## config.mk

```make
export PLATFORM = asap7
export DESIGN_NAME = booth_mult_arbiter
export DESIGN_NICKNAME = d
export VERILOG_FILES = /design/src/rtl/booth_pkg.sv /design/src/rtl/rr_pick.sv /design/src/rtl/booth_mult_arbiter.sv
export SDC_FILE = /design/constraint.sdc
export NUM_CORES = 1
export LEC_CHECK = 0
export BUFFER_PORTS_ARGS = -buffer_cell BUFx2_ASAP7_75t_R
export CAP_MARGIN = 30
export CELL_PAD_IN_SITES_DETAIL_PLACEMENT = 1
export CELL_PAD_IN_SITES_GLOBAL_PLACEMENT = 1
export CORE_ASPECT_RATIO = 0.6
export CORE_MARGIN = 3
export CORE_UTILIZATION = 30
export CORNER = TC
export CTS_CLUSTER_DIAMETER = 25
export DETAILED_ROUTE_END_ITERATION = 7
export PLACE_DENSITY = 0.71
export SKIP_LAST_GASP = 1
export SYNTH_ARGS = -nofsm -noshare
export SYNTH_HDL_FRONTEND = slang
export SYNTH_SLANG_ARGS = --single-unit
```

## constraint.sdc

```tcl
# times in ps, capacitances in fF
create_clock -name clk -period 840 [get_ports clk]
set_input_delay 168 -clock clk [delete_from_list [all_inputs] [get_ports clk]]
set_output_delay 168 -clock clk [all_outputs]
set_load 5 [all_outputs]
```

## src/rtl/booth_pkg.sv

```systemverilog
// Shared constants for the booth multiplier arbiter: default sizing and FSM encodings.
package booth_pkg;

  localparam int unsigned DefaultNReq    = 4;
  localparam int unsigned DefaultWidth   = 8;
  localparam int unsigned DefaultTimeout = 64;

  typedef logic [1:0] arb_state_t;

  localparam arb_state_t StIdle  = 2'd0;
  localparam arb_state_t StWait  = 2'd1;
  localparam arb_state_t StResp  = 2'd2;
  localparam arb_state_t StDrain = 2'd3;

endpackage

```

## src/rtl/rr_pick.sv

```systemverilog
// Combinational round-robin picker: first set request at or above ptr_i, wrapping.
module rr_pick
  import booth_pkg::*;
#(
  parameter int unsigned N_REQ = DefaultNReq,
  parameter int unsigned IW    = (N_REQ > 1) ? $clog2(N_REQ) : 1
) (
  input  logic [N_REQ-1:0] req_i,
  input  logic [IW-1:0]    ptr_i,
  output logic [N_REQ-1:0] gnt_o,
  output logic [IW-1:0]    idx_o,
  output logic             any_o
);

  // One extra bit so ptr + offset never overflows before the modulo fold.
  localparam int unsigned SW = IW + 1;

  logic [SW-1:0] cand;

  // Walk candidates ptr, ptr+1, ... (mod N_REQ) and keep the first valid one.
  always_comb begin
    gnt_o = '0;
    idx_o = '0;
    any_o = 1'b0;
    cand  = '0;
    for (int unsigned i = 0; i < N_REQ; i++) begin
      cand = {1'b0, ptr_i} + SW'(i);
      if (cand >= SW'(N_REQ)) begin
        cand = cand - SW'(N_REQ);
      end
      if (!any_o && req_i[cand[IW-1:0]]) begin
        any_o                = 1'b1;
        idx_o                = cand[IW-1:0];
        gnt_o[cand[IW-1:0]]  = 1'b1;
      end
    end
  end

endmodule

```

## src/rtl/booth_mult_arbiter.sv

```systemverilog
// Round-robin front end sharing one sequential multiplier among N_REQ clients.
// One op in flight at a time; a timed-out op drains the multiplier before the next grant.
module booth_mult_arbiter
  import booth_pkg::*;
#(
  parameter int unsigned N_REQ   = DefaultNReq,
  parameter int unsigned WIDTH   = DefaultWidth,
  parameter int unsigned TIMEOUT = DefaultTimeout
) (
  input  logic                   clk,
  input  logic                   rst_n,
  input  logic [N_REQ-1:0]       req_valid,
  output logic [N_REQ-1:0]       req_ready,
  input  logic [N_REQ*WIDTH-1:0] req_m,
  input  logic [N_REQ*WIDTH-1:0] req_q,
  output logic [N_REQ-1:0]       rsp_valid,
  input  logic [N_REQ-1:0]       rsp_ready,
  output logic [2*WIDTH-1:0]     rsp_p,
  output logic                   rsp_err,
  output logic                   mul_start,
  output logic [WIDTH-1:0]       mul_m,
  output logic [WIDTH-1:0]       mul_q,
  input  logic [2*WIDTH-1:0]     mul_p,
  input  logic                   mul_done,
  input  logic                   mul_busy
);

  localparam int unsigned IW = (N_REQ > 1) ? $clog2(N_REQ) : 1;
  localparam int unsigned CW = $clog2(TIMEOUT);

  arb_state_t         state_q, state_d;
  logic [IW-1:0]      ptr_q, ptr_d;
  logic [IW-1:0]      gnt_id_q, gnt_id_d;
  logic [CW-1:0]      cnt_q, cnt_d;
  logic               start_q, start_d;
  logic [WIDTH-1:0]   opm_q, opm_d;
  logic [WIDTH-1:0]   opq_q, opq_d;
  logic [2*WIDTH-1:0] prod_q, prod_d;
  logic               err_q, err_d;

  logic [N_REQ-1:0]   pick_gnt;
  logic [IW-1:0]      pick_idx;
  logic               pick_any;

  rr_pick #(
    .N_REQ (N_REQ),
    .IW    (IW)
  ) u_rr_pick (
    .req_i (req_valid),
    .ptr_i (ptr_q),
    .gnt_o (pick_gnt),
    .idx_o (pick_idx),
    .any_o (pick_any)
  );

  // Next-state logic for the FSM, operand/product registers and the WAIT counter.
  always_comb begin
    state_d  = state_q;
    ptr_d    = ptr_q;
    gnt_id_d = gnt_id_q;
    cnt_d    = cnt_q;
    start_d  = 1'b0;
    opm_d    = opm_q;
    opq_d    = opq_q;
    prod_d   = prod_q;
    err_d    = err_q;
    unique case (state_q)
      StIdle: begin
        if (pick_any) begin
          opm_d    = req_m[32'(pick_idx) * WIDTH +: WIDTH];
          opq_d    = req_q[32'(pick_idx) * WIDTH +: WIDTH];
          start_d  = 1'b1;
          gnt_id_d = pick_idx;
          ptr_d    = (pick_idx == IW'(N_REQ - 1)) ? '0 : pick_idx + 1'b1;
          cnt_d    = '0;
          state_d  = StWait;
        end
      end
      StWait: begin
        // cnt_q == 0 marks the first WAIT cycle, where a done left over from a
        // previous op must not be taken as this op's result. Done beats timeout.
        if ((cnt_q != '0) && mul_done) begin
          prod_d  = mul_p;
          err_d   = 1'b0;
          state_d = StResp;
        end else if (cnt_q == CW'(TIMEOUT - 1)) begin
          prod_d  = '0;
          err_d   = 1'b1;
          state_d = StResp;
        end else begin
          cnt_d = cnt_q + 1'b1;
        end
      end
      StResp: begin
        if (rsp_ready[gnt_id_q]) begin
          state_d = err_q ? StDrain : StIdle;
        end
      end
      StDrain: begin
        // The aborted op may still be running; wait it out before a new start.
        if (!mul_busy) begin
          state_d = StIdle;
        end
      end
      default: state_d = StIdle;
    endcase
  end

  // State registers with asynchronous clear; a reset mid-op drops the op silently.
  always_ff @(posedge clk or negedge rst_n) begin
    if (!rst_n) begin
      state_q  <= StIdle;
      ptr_q    <= '0;
      gnt_id_q <= '0;
      cnt_q    <= '0;
      start_q  <= 1'b0;
      opm_q    <= '0;
      opq_q    <= '0;
      prod_q   <= '0;
      err_q    <= 1'b0;
    end else begin
      state_q  <= state_d;
      ptr_q    <= ptr_d;
      gnt_id_q <= gnt_id_d;
      cnt_q    <= cnt_d;
      start_q  <= start_d;
      opm_q    <= opm_d;
      opq_q    <= opq_d;
      prod_q   <= prod_d;
      err_q    <= err_d;
    end
  end

  // Handshake outputs decoded from the registered state.
  always_comb begin
    req_ready = (state_q == StIdle) ? pick_gnt : '0;
    rsp_valid = (state_q == StResp) ? (N_REQ'(1) << gnt_id_q) : '0;
  end

  assign rsp_p     = prod_q;
  assign rsp_err   = err_q;
  assign mul_start = start_q;
  assign mul_m     = opm_q;
  assign mul_q     = opq_q;

endmodule

```

Word-level counts from Yosys, hierarchy flattened
Cells that the tools add are included.
- register bits: 46
- input bits: 92
- $add $sub $neg: 9
- magnitude comparators: 13
- eq/ne operators: 11
- shifts and indexed selects: 3
- muxes and demuxes: 54
- bitwise gates (word level): 3
- reductions and logical operators: 19
- operators by type and width (kind ; number):
    $shiftx A32 B6 Y8 ; 2
    $mux W16 ; 2
    $mux W2 ; 15
    $mux W4 ; 6
    $mux W6 ; 3
    $mux W1 ; 17
    $lt A2 B3 Y1 const B ; 5
    $or A4 B4 Y4 ; 3
    $pmux W6 S2 ; 1
    $bmux W1 S2 ; 5
    $ne A2 B2 Y1 const B ; 5
    $ge A3 B3 Y1 const B ; 3
    $demux W1 S2 ; 4
    $ge A2 B1 Y1 const B ; 4
    $logic_and A1 B1 Y1 ; 8
    $pmux W2 S4 ; 1
    $reduce_and A4 Y1 ; 2
    $sub A2 B1 Y2 const B ; 4
    $add A2 B2 Y3 const B ; 2
    $add A6 B1 Y6 const B ; 1
    $eq A2 B2 Y1 const B ; 3
    $eq A6 B6 Y1 const B ; 1
    $reduce_bool A6 Y1 ; 1
    $reduce_and A2 Y1 ; 2
    other kinds (9) ; 12

Longest topological paths before layout
Gate-level depths: netlist (run 1).
- depth in word-level cells: 16
- mapped depth: 7

By module
A second synthesis (run 1) with hierarchy kept.
- cell total of the unflattened synthesis: 356
- area total of the unflattened synthesis: 44.513 um^2
- modules (own cells, without submodules) (module ; instances ; cells each ; area each (um^2) ; sequential area each (um^2)):
    booth_mult_arbiter ; 1 ; 327 ; 41.276 ; 17.438
    rr_pick ; 1 ; 29 ; 3.237 ; 0.000

Worst setup path before layout (run 1)
No wires, ideal clock.
- path kind: input -> output
- from: in req_valid[0]
- to: out req_ready[2]
- arrival: 346.3 ps
- required time: 672.0 ps
- setup slack: 325.7 ps
- cell stages on the path: 6
- path through: BUFx6f OR4x1 NAND3x2 BUFx2 OR3x1 INVx1
- longest elaborated chain between the ends: 13
- ends and longest elaborated chain (element ; line ; source):
    start: declaration ; booth_mult_arbiter.sv:12 ; input logic [N_REQ-1:0] req_valid,
    $bmux W1 S2 ; rr_pick.sv:31 ; if (!any_o && req_i[cand[IW-1:0]]) begin
    $mux W1 (implied by the code) ; rr_pick.sv:31 ;
    $mux W1 ; rr_pick.sv:31 ;
    $logic_not A1 Y1 ; rr_pick.sv:31 ;
    $logic_and A1 B1 Y1 ; rr_pick.sv:31 ;
    $mux W1 ; rr_pick.sv:31 ;
    $logic_not A1 Y1 ; rr_pick.sv:31 ;
    $logic_and A1 B1 Y1 ; rr_pick.sv:31 ;
    $mux W1 ; rr_pick.sv:31 ;
    $logic_not A1 Y1 ; rr_pick.sv:31 ;
    $logic_and A1 B1 Y1 ; rr_pick.sv:31 ;
    $mux W4 (*) ; rr_pick.sv:31 ;
    $mux W4 (*) ; booth_mult_arbiter.sv:136 ; req_ready = (state_q == StIdle) ? pick_gnt : '0;
    end: declaration ; booth_mult_arbiter.sv:13 ; output logic [N_REQ-1:0] req_ready,
Mark *: on every way between the ends. The rest lies on a longest branch, timed or not. The select of a mux whose other input is x is not followed.

Final worst setup path (run 1)
- from: in req_valid[3]
- to: out req_ready[3]
The elaborated chain is that of the path after synthesis.

==> run summary, run 1 <==
remaining antenna violation count after routing - 0
worst slack, placed - 213.4 ps
die width - 22.04 µm
Mapped Cells - 357
port bufs - 133
Hold Vio Cnt, Final - 0
final setup vio count - 0
vias per cell - 6.953
Clock Sinks - 46
slowest cell delay on critical path - 81 ps
maxcap violations - 0
NumNets Final - 603
placer congestion estimate - 0.5332
postcts setup bufs - 0
min cycle time layout - 627.3 ps
Internal - 0.2509 mW
CP required - 672 ps
worst-path cell chain - BUFx2, INVx1, AOI221x1, OA21x2, AND2x2, AND2x2, BUFx2
H-tree Lvls - 2
GRT overflow - 0
Routed Wire Length - 1.586 mm
Power Density - 7854 nW/µm²
Yosys top cell by area - DFFASRHQNx1
CP Class - input port to output port
Seq/Total Area, Yosys - 37.63%
First-pass DRT Iterations - 4
Starting Density - 31.58%
switch share - 45.31%
Fin Setup TNS - 0 ps
FMAX - 1594 MHz
slowest stage cell on the critical path - OA21x2
most used flip-flop cell after synthesis - DFFASRHQNx1
total global-route track usage - 5.441%
critical path endpoint category - output port
Rel. slew slack - 32.57%
Post-Syn Area - 46.34 µm²
Net Switching - 0.2079 mW
Yosys cell types - 32
worst skew pair latency - 59 ps
setup slack after layout - 212.7 ps
CP startpoint kind - input port
Leak - 41.04 nW
peak supply drop - 2.260 mV
status - finished, final reports clean
largest net degree at the start of global routing - 47
first-pass GRT wire length - 2.329 mm
final instance area - 58.42 µm²
Die H - 15.63 µm
Die Footprint - 344.5 µm²
Boundary Pins - 134
unrepaired setup endpoints after global routing - no
# hold bufs at CTS - 0
Avg Synthesized Cell Area - 0.1298 µm²
CTS tree - done
ranking of synthesized cells by area - DFFASRHQNx1 (38%), OA211x2 (18%), INVx1 (5.2%)
HP Class - flop to flop
post-synthesis register bit count - 46
top-area cell type share of the netlist area - 37.63%
area delta synth->final - 26.09%
post-detail-place hpwl - 1.272 mm
share of cells above drive strength 1 - 49.22%
placed cell count - 572
fillcell total - 975
Core Box Area - 146.7 µm²
Ant. Diodes - 0
CP Data Arrival Time - 459 ps
Design Power - 0.4588 mW
clock buffer count from CTS - 5
vias - 4033
CTS Buffer Depth - 2
fin crit share - 74.67%
Least-Margin Pin Slew - 215.8 ps
count of non-filler cells in the finished layout - 580
Fin Hold WS - 70.50 ps
Post-route DRC - 0
Yosys warning count - 1
cell row count - 34
Layout Utilization - 39.82%
vias in the first global route - 3844
Reg power frac - 29.7%
post-cts sizing count - 0
Gate power share - 61.5%
skew final - 4.110 ps
clock slew at reported path FFs - 28 ps
Max Fanout on Critical Path - 20
Slew Viols, Final - 0
root buf cell - BUFx4
clock power share - 8.8%
Routed WL per cell - 2.734 µm
Async SR Flop Fraction - 100.0%
initial drt markers - 136
Area after DPL - 57.53 µm²
[metal layers]
metal  up-vias  global-route usage, %  share of wire (%)  routed length, µm
M7           -                      0                  0                  0
M6           0                      0                  0                  0
M5           0                  2.837                8.8                140
M4          79                  4.863                 18                286
M3         274                  8.703                 38                600
M2        2148                  10.79                 35                559
M1        1532                      -                  -                  -
[synth_stat cells (2+ instances only)]
master	count
OA211x2	70
INVx1	55
DFFASRHQNx1	46
BUFx2	26
AO21x1	24
NAND2x1	24
OA21x2	23
OAI21x1	19
OR4x1	18
AND2x2	6
AND3x1	6
OR2x2	5
OR3x1	5
AND4x1	3
BUFx3	3
NOR2x1	3
AO221x1	2
AO22x1	2
AOI21x1	2
AOI221x1	2
BUFx6f	2
[cells by family (layout without fill, tap and decap cells)]
| family | Yosys count | after routing | share of synthesized area, % |
|---|---|---|---|
| other | 1 | 46 | 0.09440 |
| AND/OR/NAND/NOR | 73 | 73 | 15.10 |
| flip-flops | 46 | 46 | 37.63 |
| AO/OA/AOI/OAI | 148 | 148 | 36.03 |
| buffers and inverters | 88 | 198 | 10.79 |
| XOR/XNOR | 1 | 1 | 0.3461 |
[path summary, 6_finish.rpt]
path,from,to,slack (ps),cells past startpoint
max in group asynchronous,rst_n,mul_m[4],648,1
max,req_valid[3],req_ready[3],213,7
max reg2reg,ptr_q[0],mul_q[5],430,5
min,rsp_p[10],rsp_p[10],70,2
min in group asynchronous,rst_n,rsp_p[0],141,1
min reg2reg,rsp_p[10],rsp_p[10],70,2
[critical path, delay by kind of cell]
kind | cells | cell delay (ps)
AOI/OAI and AO/OA | 2 | 155
buffers and inverters | 3 | 69
and+or+nand+nor | 2 | 63
[final cells by class]
class / instances / area [µm²] / area share, %
Clock buffer: 7 / 0.7873 / 1.348
Clock inverter: 1 / 0.1021 / 0.1747
Inverter: 57 / 2.552 / 4.367
Multi-Input combinational cell: 222 / 23.85 / 40.83
Sequential cell: 46 / 17.44 / 29.85
Tap cell: 68 / 1.983 / 3.394
Tie cell: 46 / 2.012 / 3.444
Timing Repair Buffer: 133 / 9.696 / 16.60
[flip-flops by register name, summed over array words and instances (netlist names)]
name       count
mul_q          8
gnt_id_q       2
mul_start      1
ptr_q          2
rsp_p         16
state_q        2
cnt_q          6
rsp_err        1
mul_m          8
[power groups by stage]
stage               sequential [mW]  clock (mW)  combinational [mW]
floorplan                     0.128           0               0.245
global placement              0.138           0               0.282
detailed placement            0.138           0               0.285
CTS                           0.136      0.0414               0.286
global route                  0.138      0.0436               0.298
finish                        0.136      0.0404               0.282
[placed cells by master (no fill, tap or decap), types with 3 or more instances in the layout]
master       instances
NAND2x1             24
AND2x2               6
OR2x2                5
OA211x2             70
AO21x1              24
BUFx2              134
NOR2x1               3
AND3x1               6
OR4x1               18
DFFASRHQNx1         46
OR3x1                5
AND4x1               3
INVx1               55
BUFx4                5
TIEHIx1             46
OAI21x1             19
OA21x2              23
No activity file was read; power rests on OpenSTA's default activity.
==> run 2: changes to the inputs <==
--- a/config.mk
+++ b/config.mk
@@ -5,6 +5,7 @@
 export SDC_FILE = /design/constraint.sdc
 export NUM_CORES = 1
 export LEC_CHECK = 0
+export ABC_AREA = 1
 export BUFFER_PORTS_ARGS = -buffer_cell BUFx2_ASAP7_75t_R
 export CAP_MARGIN = 30
 export CELL_PAD_IN_SITES_DETAIL_PLACEMENT = 1
@@ -15,7 +16,7 @@
 export CORNER = TC
 export CTS_CLUSTER_DIAMETER = 25
 export DETAILED_ROUTE_END_ITERATION = 7
-export PLACE_DENSITY = 0.71
+export PLACE_DENSITY = 0.72
 export SKIP_LAST_GASP = 1
 export SYNTH_ARGS = -nofsm -noshare
 export SYNTH_HDL_FRONTEND = slang
==> constraint.sdc (replaced) <==
# times in ps, capacitances in fF
create_clock -name clk -period 518 [get_ports clk]
set_input_delay 103.6 -clock clk [delete_from_list [all_inputs] [get_ports clk]]
set_output_delay 103.6 -clock clk [all_outputs]
set_load 5 [all_outputs]
==> run summary, run 2 <==
status - finished, final reports clean
First-pass DRT Iterations - 4 (unchanged)
CP Data Arrival Time - 393 ps (-66 ps)
Setup crit end - req_ready[3]
Seq/Total Area, Yosys - 33.66% (-4.0 points)
Simple-Gate Fraction of Synth Area - 31.21% (+16 points)
max reg flops - 16 (unchanged)
# hold bufs at CTS - 0 (unchanged)
Register-to-Register Path Depth - 10 (+5)
first-pass GRT wire length - 2.378 mm (+2.1%)
CP startpoint kind - flop
root buf cell - BUFx4
vias per cell - 6.132 (-12%)
end of the worst register-to-register path - mul_q[7]
Die Footprint - 371.5 µm² (+7.9%)
Avg Synthesized Cell Area - 0.1260 µm² (-2.9%)
final setup vio count - 0 (unchanged)
fin crit share - 95.92%
post-synthesis register bit count - 46 (unchanged)
Routed Wire Length - 1.574 mm (-0.76%)
top-area cell type share of the netlist area - 33.66% (-4.0 points)
vias in the first global route - 4189 (+9.0%)
Async SR Flop Fraction - 100.0% (unchanged)
commonest cells in the netlist - INVx1 (69), AOI21x1 (59), NAND2x1 (58)
share of cells above drive strength 1 - 34.01% (-15 points)
Fin Hold WS - 59.01 ps (-11.49 ps)
R2R Path Start - ptr_q[1]
Fin Setup TNS - 0 ps (unchanged)
critical path endpoint category - output port
crit path launch - ptr_q[0]
Mapped Cells - 411 (+15%)
post-cts sizing count - 0 (unchanged)
min cycle time layout - 496.9 ps
area delta synth->final - 25.41%
M4 Wirelength - 245 µm (-14%)
NumNets Final - 679 (+13%)
compound-gate portion of the synthesized area - 23.81% (-12 points)
Area after DPL - 64.09 µm² (+11%)
Slew Viols, Final - 0 (unchanged)
FMAX - 2013 MHz
port bufs - 133 (unchanged)
Post-route DRC - 0 (unchanged)
Starting Density - 31.53% (-0.046 points)
CP required - 414 ps (-258 ps)
total global-route track usage - 5.100% (-0.34 points)
clock slew at reported path FFs - 32 ps (+4 ps)
Hold Vio Cnt, Final - 0 (unchanged)
placer congestion estimate - 0.5459 (+2.4%)
adder-cell share of the synthesized area - 0% (unchanged)
Clock Sinks - 46 (unchanged)
vias - 4047 (+0.35%)
Boundary Pins - 134 (unchanged)
post-detail-place hpwl - 1.345 mm (+5.8%)
die width - 22.96 µm (+4.2%)
XOR/XNOR share of the synthesized area - 0.6192% (+0.27 points)
clock buffer count from CTS - 5 (unchanged)
Max Fanout on Critical Path - 16 (-20%)
ranking of synthesized cells by area - DFFASRHQNx1 (34%), AOI21x1 (13%), NAND2x1 (9.8%)
most used flip-flop cell after synthesis - DFFASRHQNx1
remaining antenna violation count after routing - 0 (unchanged)
CP Class - flop to output port
Yosys warning count - 1 (unchanged)
CTS tree - done
main combinational cell family by area after synthesis - simple AND/OR/NAND/NOR gates
initial drt markers - 44 (-68%)
HP Class - input port to flop
Reg2Reg Setup Slack - 89 ps (-341 ps)
top routing layer in use - M5
GRT overflow - 0 (unchanged)
postcts setup bufs - 0 (unchanged)
Routed WL per cell - 2.385 µm (-13%)
most common cell after layout, fill and taps aside - BUFx2
H-tree Lvls - 2 (unchanged)
Least-Margin Pin Slew - 212.5 ps (-3.311 ps)
skew final - 4.734 ps (+0.6241 ps)
Core Box Area - 164.3 µm² (+12%)
final instance area - 64.97 µm² (+11%)
Ant. Diodes - 0 (unchanged)
Die H - 16.18 µm (+3.5%)
commonest cells after routing, fill and taps aside - BUFx2 (133), INVx1 (69), AOI21x1 (59)
Yosys top cell by area - DFFASRHQNx1
worst skew pair latency - 60 ps (about the same)
unrepaired setup endpoints after global routing - no
cell row count - 36 (+5.9%)
Yosys cell types - 29 (-9.4%)
Post-Syn Area - 51.80 µm² (+12%)
top-count cell post-synth - INVx1
CTS Buffer Depth - 2 (unchanged)
M3 Routed Length - 567 µm (-5.5%)
Rel. slew slack - 33.60% (+1.0 points)
largest net degree at the start of global routing - 47 (unchanged)
maxcap violations - 0 (unchanged)
M2 wire length - 584 µm (+4.5%)
## run 2: per-stage QoR
stage	setup slack (ps)	util [%]	std cells
global route	3.713	39.55	660
floorplan	80.41	-	456
global placement	75.49	39.01	652
finish	21.13	39.55	660
detailed placement	71.10	39.01	652
CTS	2.672	39.51	660
## run 2: routing by layer
layer / vias to the layer above / track usage [%]
M1: 1604 / -
M2: 2139 / 10.24
M3: 223 / 7.854
M4: 81 / 4.282
M5: 0 / 3.192
M6: 0 / 0
M7: - / 0
## run 2: area by class of cell
| cell class | count | area (µm²) |
|---|---|---|
| Clock buffer | 5 | 0.5103 |
| Timing Repair Buffer | 141 | 10.45 |
| Sequential cell | 46 | 17.44 |
| Multi-Input combinational cell | 273 | 28.82 |
| Fill cell | 1105 | 99.32 |
| Tap cell | 72 | 2.100 |
| Clock inverter | 3 | 0.3062 |
| Inverter | 74 | 3.324 |
| Tie cell | 46 | 2.012 |
## run 2: cells by family after synthesis
logic type,Yosys count
compound gates,107
xor+xnor,2
buf+inv,91
flops,46
other cells,1
simple gates,164
## run 2: worst min-delay path by stage
stage / startpoint / endpoint / slack (ps) / cells past startpoint
3_5_place_dp: ptr_q[0] / ptr_q[0] / 59 / 1
2_1_floorplan: cnt_q[1] / cnt_q[1] / 59 / 1
4_1_cts: mul_p[8] / rsp_p[8] / 58 / 2
5_1_grt: mul_p[6] / rsp_p[6] / 55 / 2
3_3_place_gp: ptr_q[0] / ptr_q[0] / 58 / 1
6_report: mul_p[8] / rsp_p[8] / 59 / 2
## run 2: critical path, cell delays in order (launching register included)
cell         delay, ps
DFFASRHQNx1         72
BUFx6f              36
INVx3               27
NAND2x2             15
NAND2x2             19
NOR2x2              18
OAI21x1             27
NOR2x1              21
NAND2x1             22
NAND2x2             24
AND3x1              21
BUFx2               27
Power of run 2 is not shown: default switching activity piles up to over one toggle a cycle in this logic, so the estimate is an artifact.
==> run 3: changes to the inputs <==
==> constraint.sdc (replaced) <==
# times in ps, capacitances in fF
create_clock -name clk -period 518 [get_ports clk]
set_input_delay 0 -clock clk [delete_from_list [all_inputs] [get_ports clk]]
set_output_delay 0 -clock clk [all_outputs]
set_load 5 [all_outputs]
==> run summary, run 3 (synthesis results as in run 2) <==
total global-route track usage - 5.449% (+0.35 points)
port bufs - 133 (unchanged)
Power Density - 16510 nW/µm²
unrepaired setup endpoints after global routing - no
min cycle time layout - 465.3 ps (-31.53 ps)
worst skew pair latency - 59 ps (about the same)
Max Fanout on Critical Path - 9 (-7)
GRT overflow - 0 (unchanged)
commonest cells after routing, fill and taps aside - BUFx2 (286), INVx1 (69), AOI21x1 (59)
CP Data Arrival Time - 509 ps (+116 ps)
Hold Crit Start - req_m[5]
largest net degree at the start of global routing - 36 (-23%)
Design Power - 1.260 mW
worst hold endpoint - mul_m[5]
Net Switching - 0.6594 mW
Starting Density - 31.53% (unchanged)
critical path endpoint category - flop
fin crit share - 89.83% (-6.1 points)
end of the worst register-to-register path - mul_q[6]
vias per cell - 5.902 (-3.8%)
placer congestion estimate - 0.5487 (+0.51%)
Routed WL per cell - 2.130 µm (-11%)
maxcap violations - 0 (unchanged)
Ant. Diodes - 0 (unchanged)
Core Box Area - 164.3 µm² (unchanged)
CP startpoint kind - flop
placed cell count - 649 (-0.46%)
Routed Wire Length - 1.736 mm (+10%)
peak supply drop - 5.389 mV
clock slew at reported path FFs - 28 ps (-4 ps)
post-detail-place hpwl - 1.335 mm (-0.71%)
vias in the first global route - 4657 (+11%)
remaining antenna violation count after routing - 0 (unchanged)
clock buffer count from CTS - 5 (unchanged)
root buf cell - BUFx4
status - finished, violations left
Fin Hold WS - -1.605 ps (-60.62 ps)
HP Class - input port to flop
fillcell total - 1229 (+11%)
Die Footprint - 371.5 µm² (unchanged)
M3 Routed Length - 737 µm (+30%)
First-pass DRT Iterations - 4 (unchanged)
switch share - 52.32%
CTS tree - done
Clock Sinks - 46 (unchanged)
skew final - 3.630 ps (-1.103 ps)
Layout Utilization - 46.48% (+6.9 points)
H-tree Lvls - 2 (unchanged)
initial drt markers - 54 (+23%)
most common cell after layout, fill and taps aside - BUFx2
CP Class - flop to flop
share of cells above drive strength 1 - 47.78% (+14 points)
Slew Viols, Final - 0 (unchanged)
Post-route DRC - 0 (unchanged)
max reg flops - 16 (unchanged)
Reg power frac - 16.5%
area delta synth->final - 47.40%
clock power share - 4.6%
CP required - 562 ps (+147 ps)
cell row count - 36 (unchanged)
R2R Path Start - ptr_q[1]
Fin Setup TNS - 0 ps (unchanged)
FMAX - 2149 MHz (+6.8%)
NumNets Final - 834 (+23%)
M2 wire length - 626 µm (+7.2%)
Hold Path Stages - 6 (+4)
Internal - 0.6010 mW
Rel. slew slack - 42.66% (+9.1 points)
die width - 22.96 µm (unchanged)
CTS Buffer Depth - 2 (unchanged)
Die H - 16.18 µm (unchanged)
Gate power share - 78.9%
count of non-filler cells in the finished layout - 815 (+23%)
failing checks - negative hold slack
Boundary Pins - 134 (unchanged)
first-pass GRT wire length - 2.561 mm (+7.7%)
Leak - 53.20 nW
final setup vio count - 0 (unchanged)
M4 Wirelength - 251 µm (+2.4%)
Least-Margin Pin Slew - 183.5 ps (-28.97 ps)
Reg2Reg Setup Slack - 53 ps (-36 ps)
post-cts sizing count - 0 (unchanged)
Register-to-Register Path Depth - 14 (+4)
Hold Vio Cnt, Final - 3 (+3)
vias - 4810 (+19%)
-- run 3: cell count changes in the layout (fill, tap and decap cells not counted), sizes merged --
cell / before / now
BUF: 146 / 301
-- run 3: layout make-up --
type,count,area (µm²),share of cell area [%]
tap,72,2.100,2.750
clock inverter,3,0.2479,0.3246
timing repair buffer,296,21.90,28.68
multi-input combinational,273,28.82,37.75
clock buffer,5,0.5103,0.6683
inverter,74,3.324,4.354
sequential,46,17.44,22.84
tie,46,2.012,2.635
-- run 3: per-layer routing --
| layer | vias up | track usage [%] | share of wire [%] |
|---|---|---|---|
| M1 | 1914 | - | - |
| M2 | 2565 | 10.71 | 36 |
| M3 | 247 | 9.626 | 42 |
| M4 | 84 | 4.282 | 14 |
| M5 | 0 | 2.321 | 6.9 |
| M6 | 0 | 0 | 0 |
| M7 | - | 0 | 0 |
-- run 3: worst max-delay path, cell delays in order, from the launching register on --
cell	delay [ps]
DFFASRHQNx1	101
XNOR2x2	59
NAND2x1	22
NAND2x1	17
INVx2	13
NOR2x1	17
OAI21x1	53
BUFx3	48
NAND2x1	15
AOI21x1	13
BUFx2	24
NOR2x1	9
BUFx2	22
AOI21x1	11
BUFx2	18
-- run 3: metrics by stage --
step                      hold slack [ps]  cell area [µm²]  worst slack, ps
after detailed placement            25.87            63.95            47.62
final                              -1.605            76.36            52.66
after global placement              25.36            63.95            58.50
after floorplan                    -21.16            53.77            170.1
after global routing               0.3018            76.36            34.32
after CTS                          -5.093            74.40            12.41
-- run 3: power groups by stage --
stage	Sequential [mW]	Clock (mW)	Combinational, mW
6_report	0.208	0.0581	0.995
5_1_grt	0.211	0.0634	1.05
4_1_cts	0.214	0.0595	0.950
3_5_place_dp	0.217	0	0.824
3_3_place_gp	0.216	0	0.813
2_1_floorplan	0.203	0	0.731
-- run 3: worst max-delay path by stage --
stage,start,endpoint,depth (start not counted)
finish,ptr_q[1],mul_q[6],14
global route,ptr_q[1],mul_q[7],11
CTS,ptr_q[0],mul_m[2],13
detailed placement,ptr_q[0],mul_m[5],11
global placement,ptr_q[0],mul_m[2],11
floorplan,ptr_q[0],ptr_q[1],10
-- run 3: timing repair --
action / CTS / global route
hold buffers: 133 / 20
setup endpoints to repair: 0 / 14
endpoints found under the hold margin: 80 / 8
setup buffers: 0 / 5
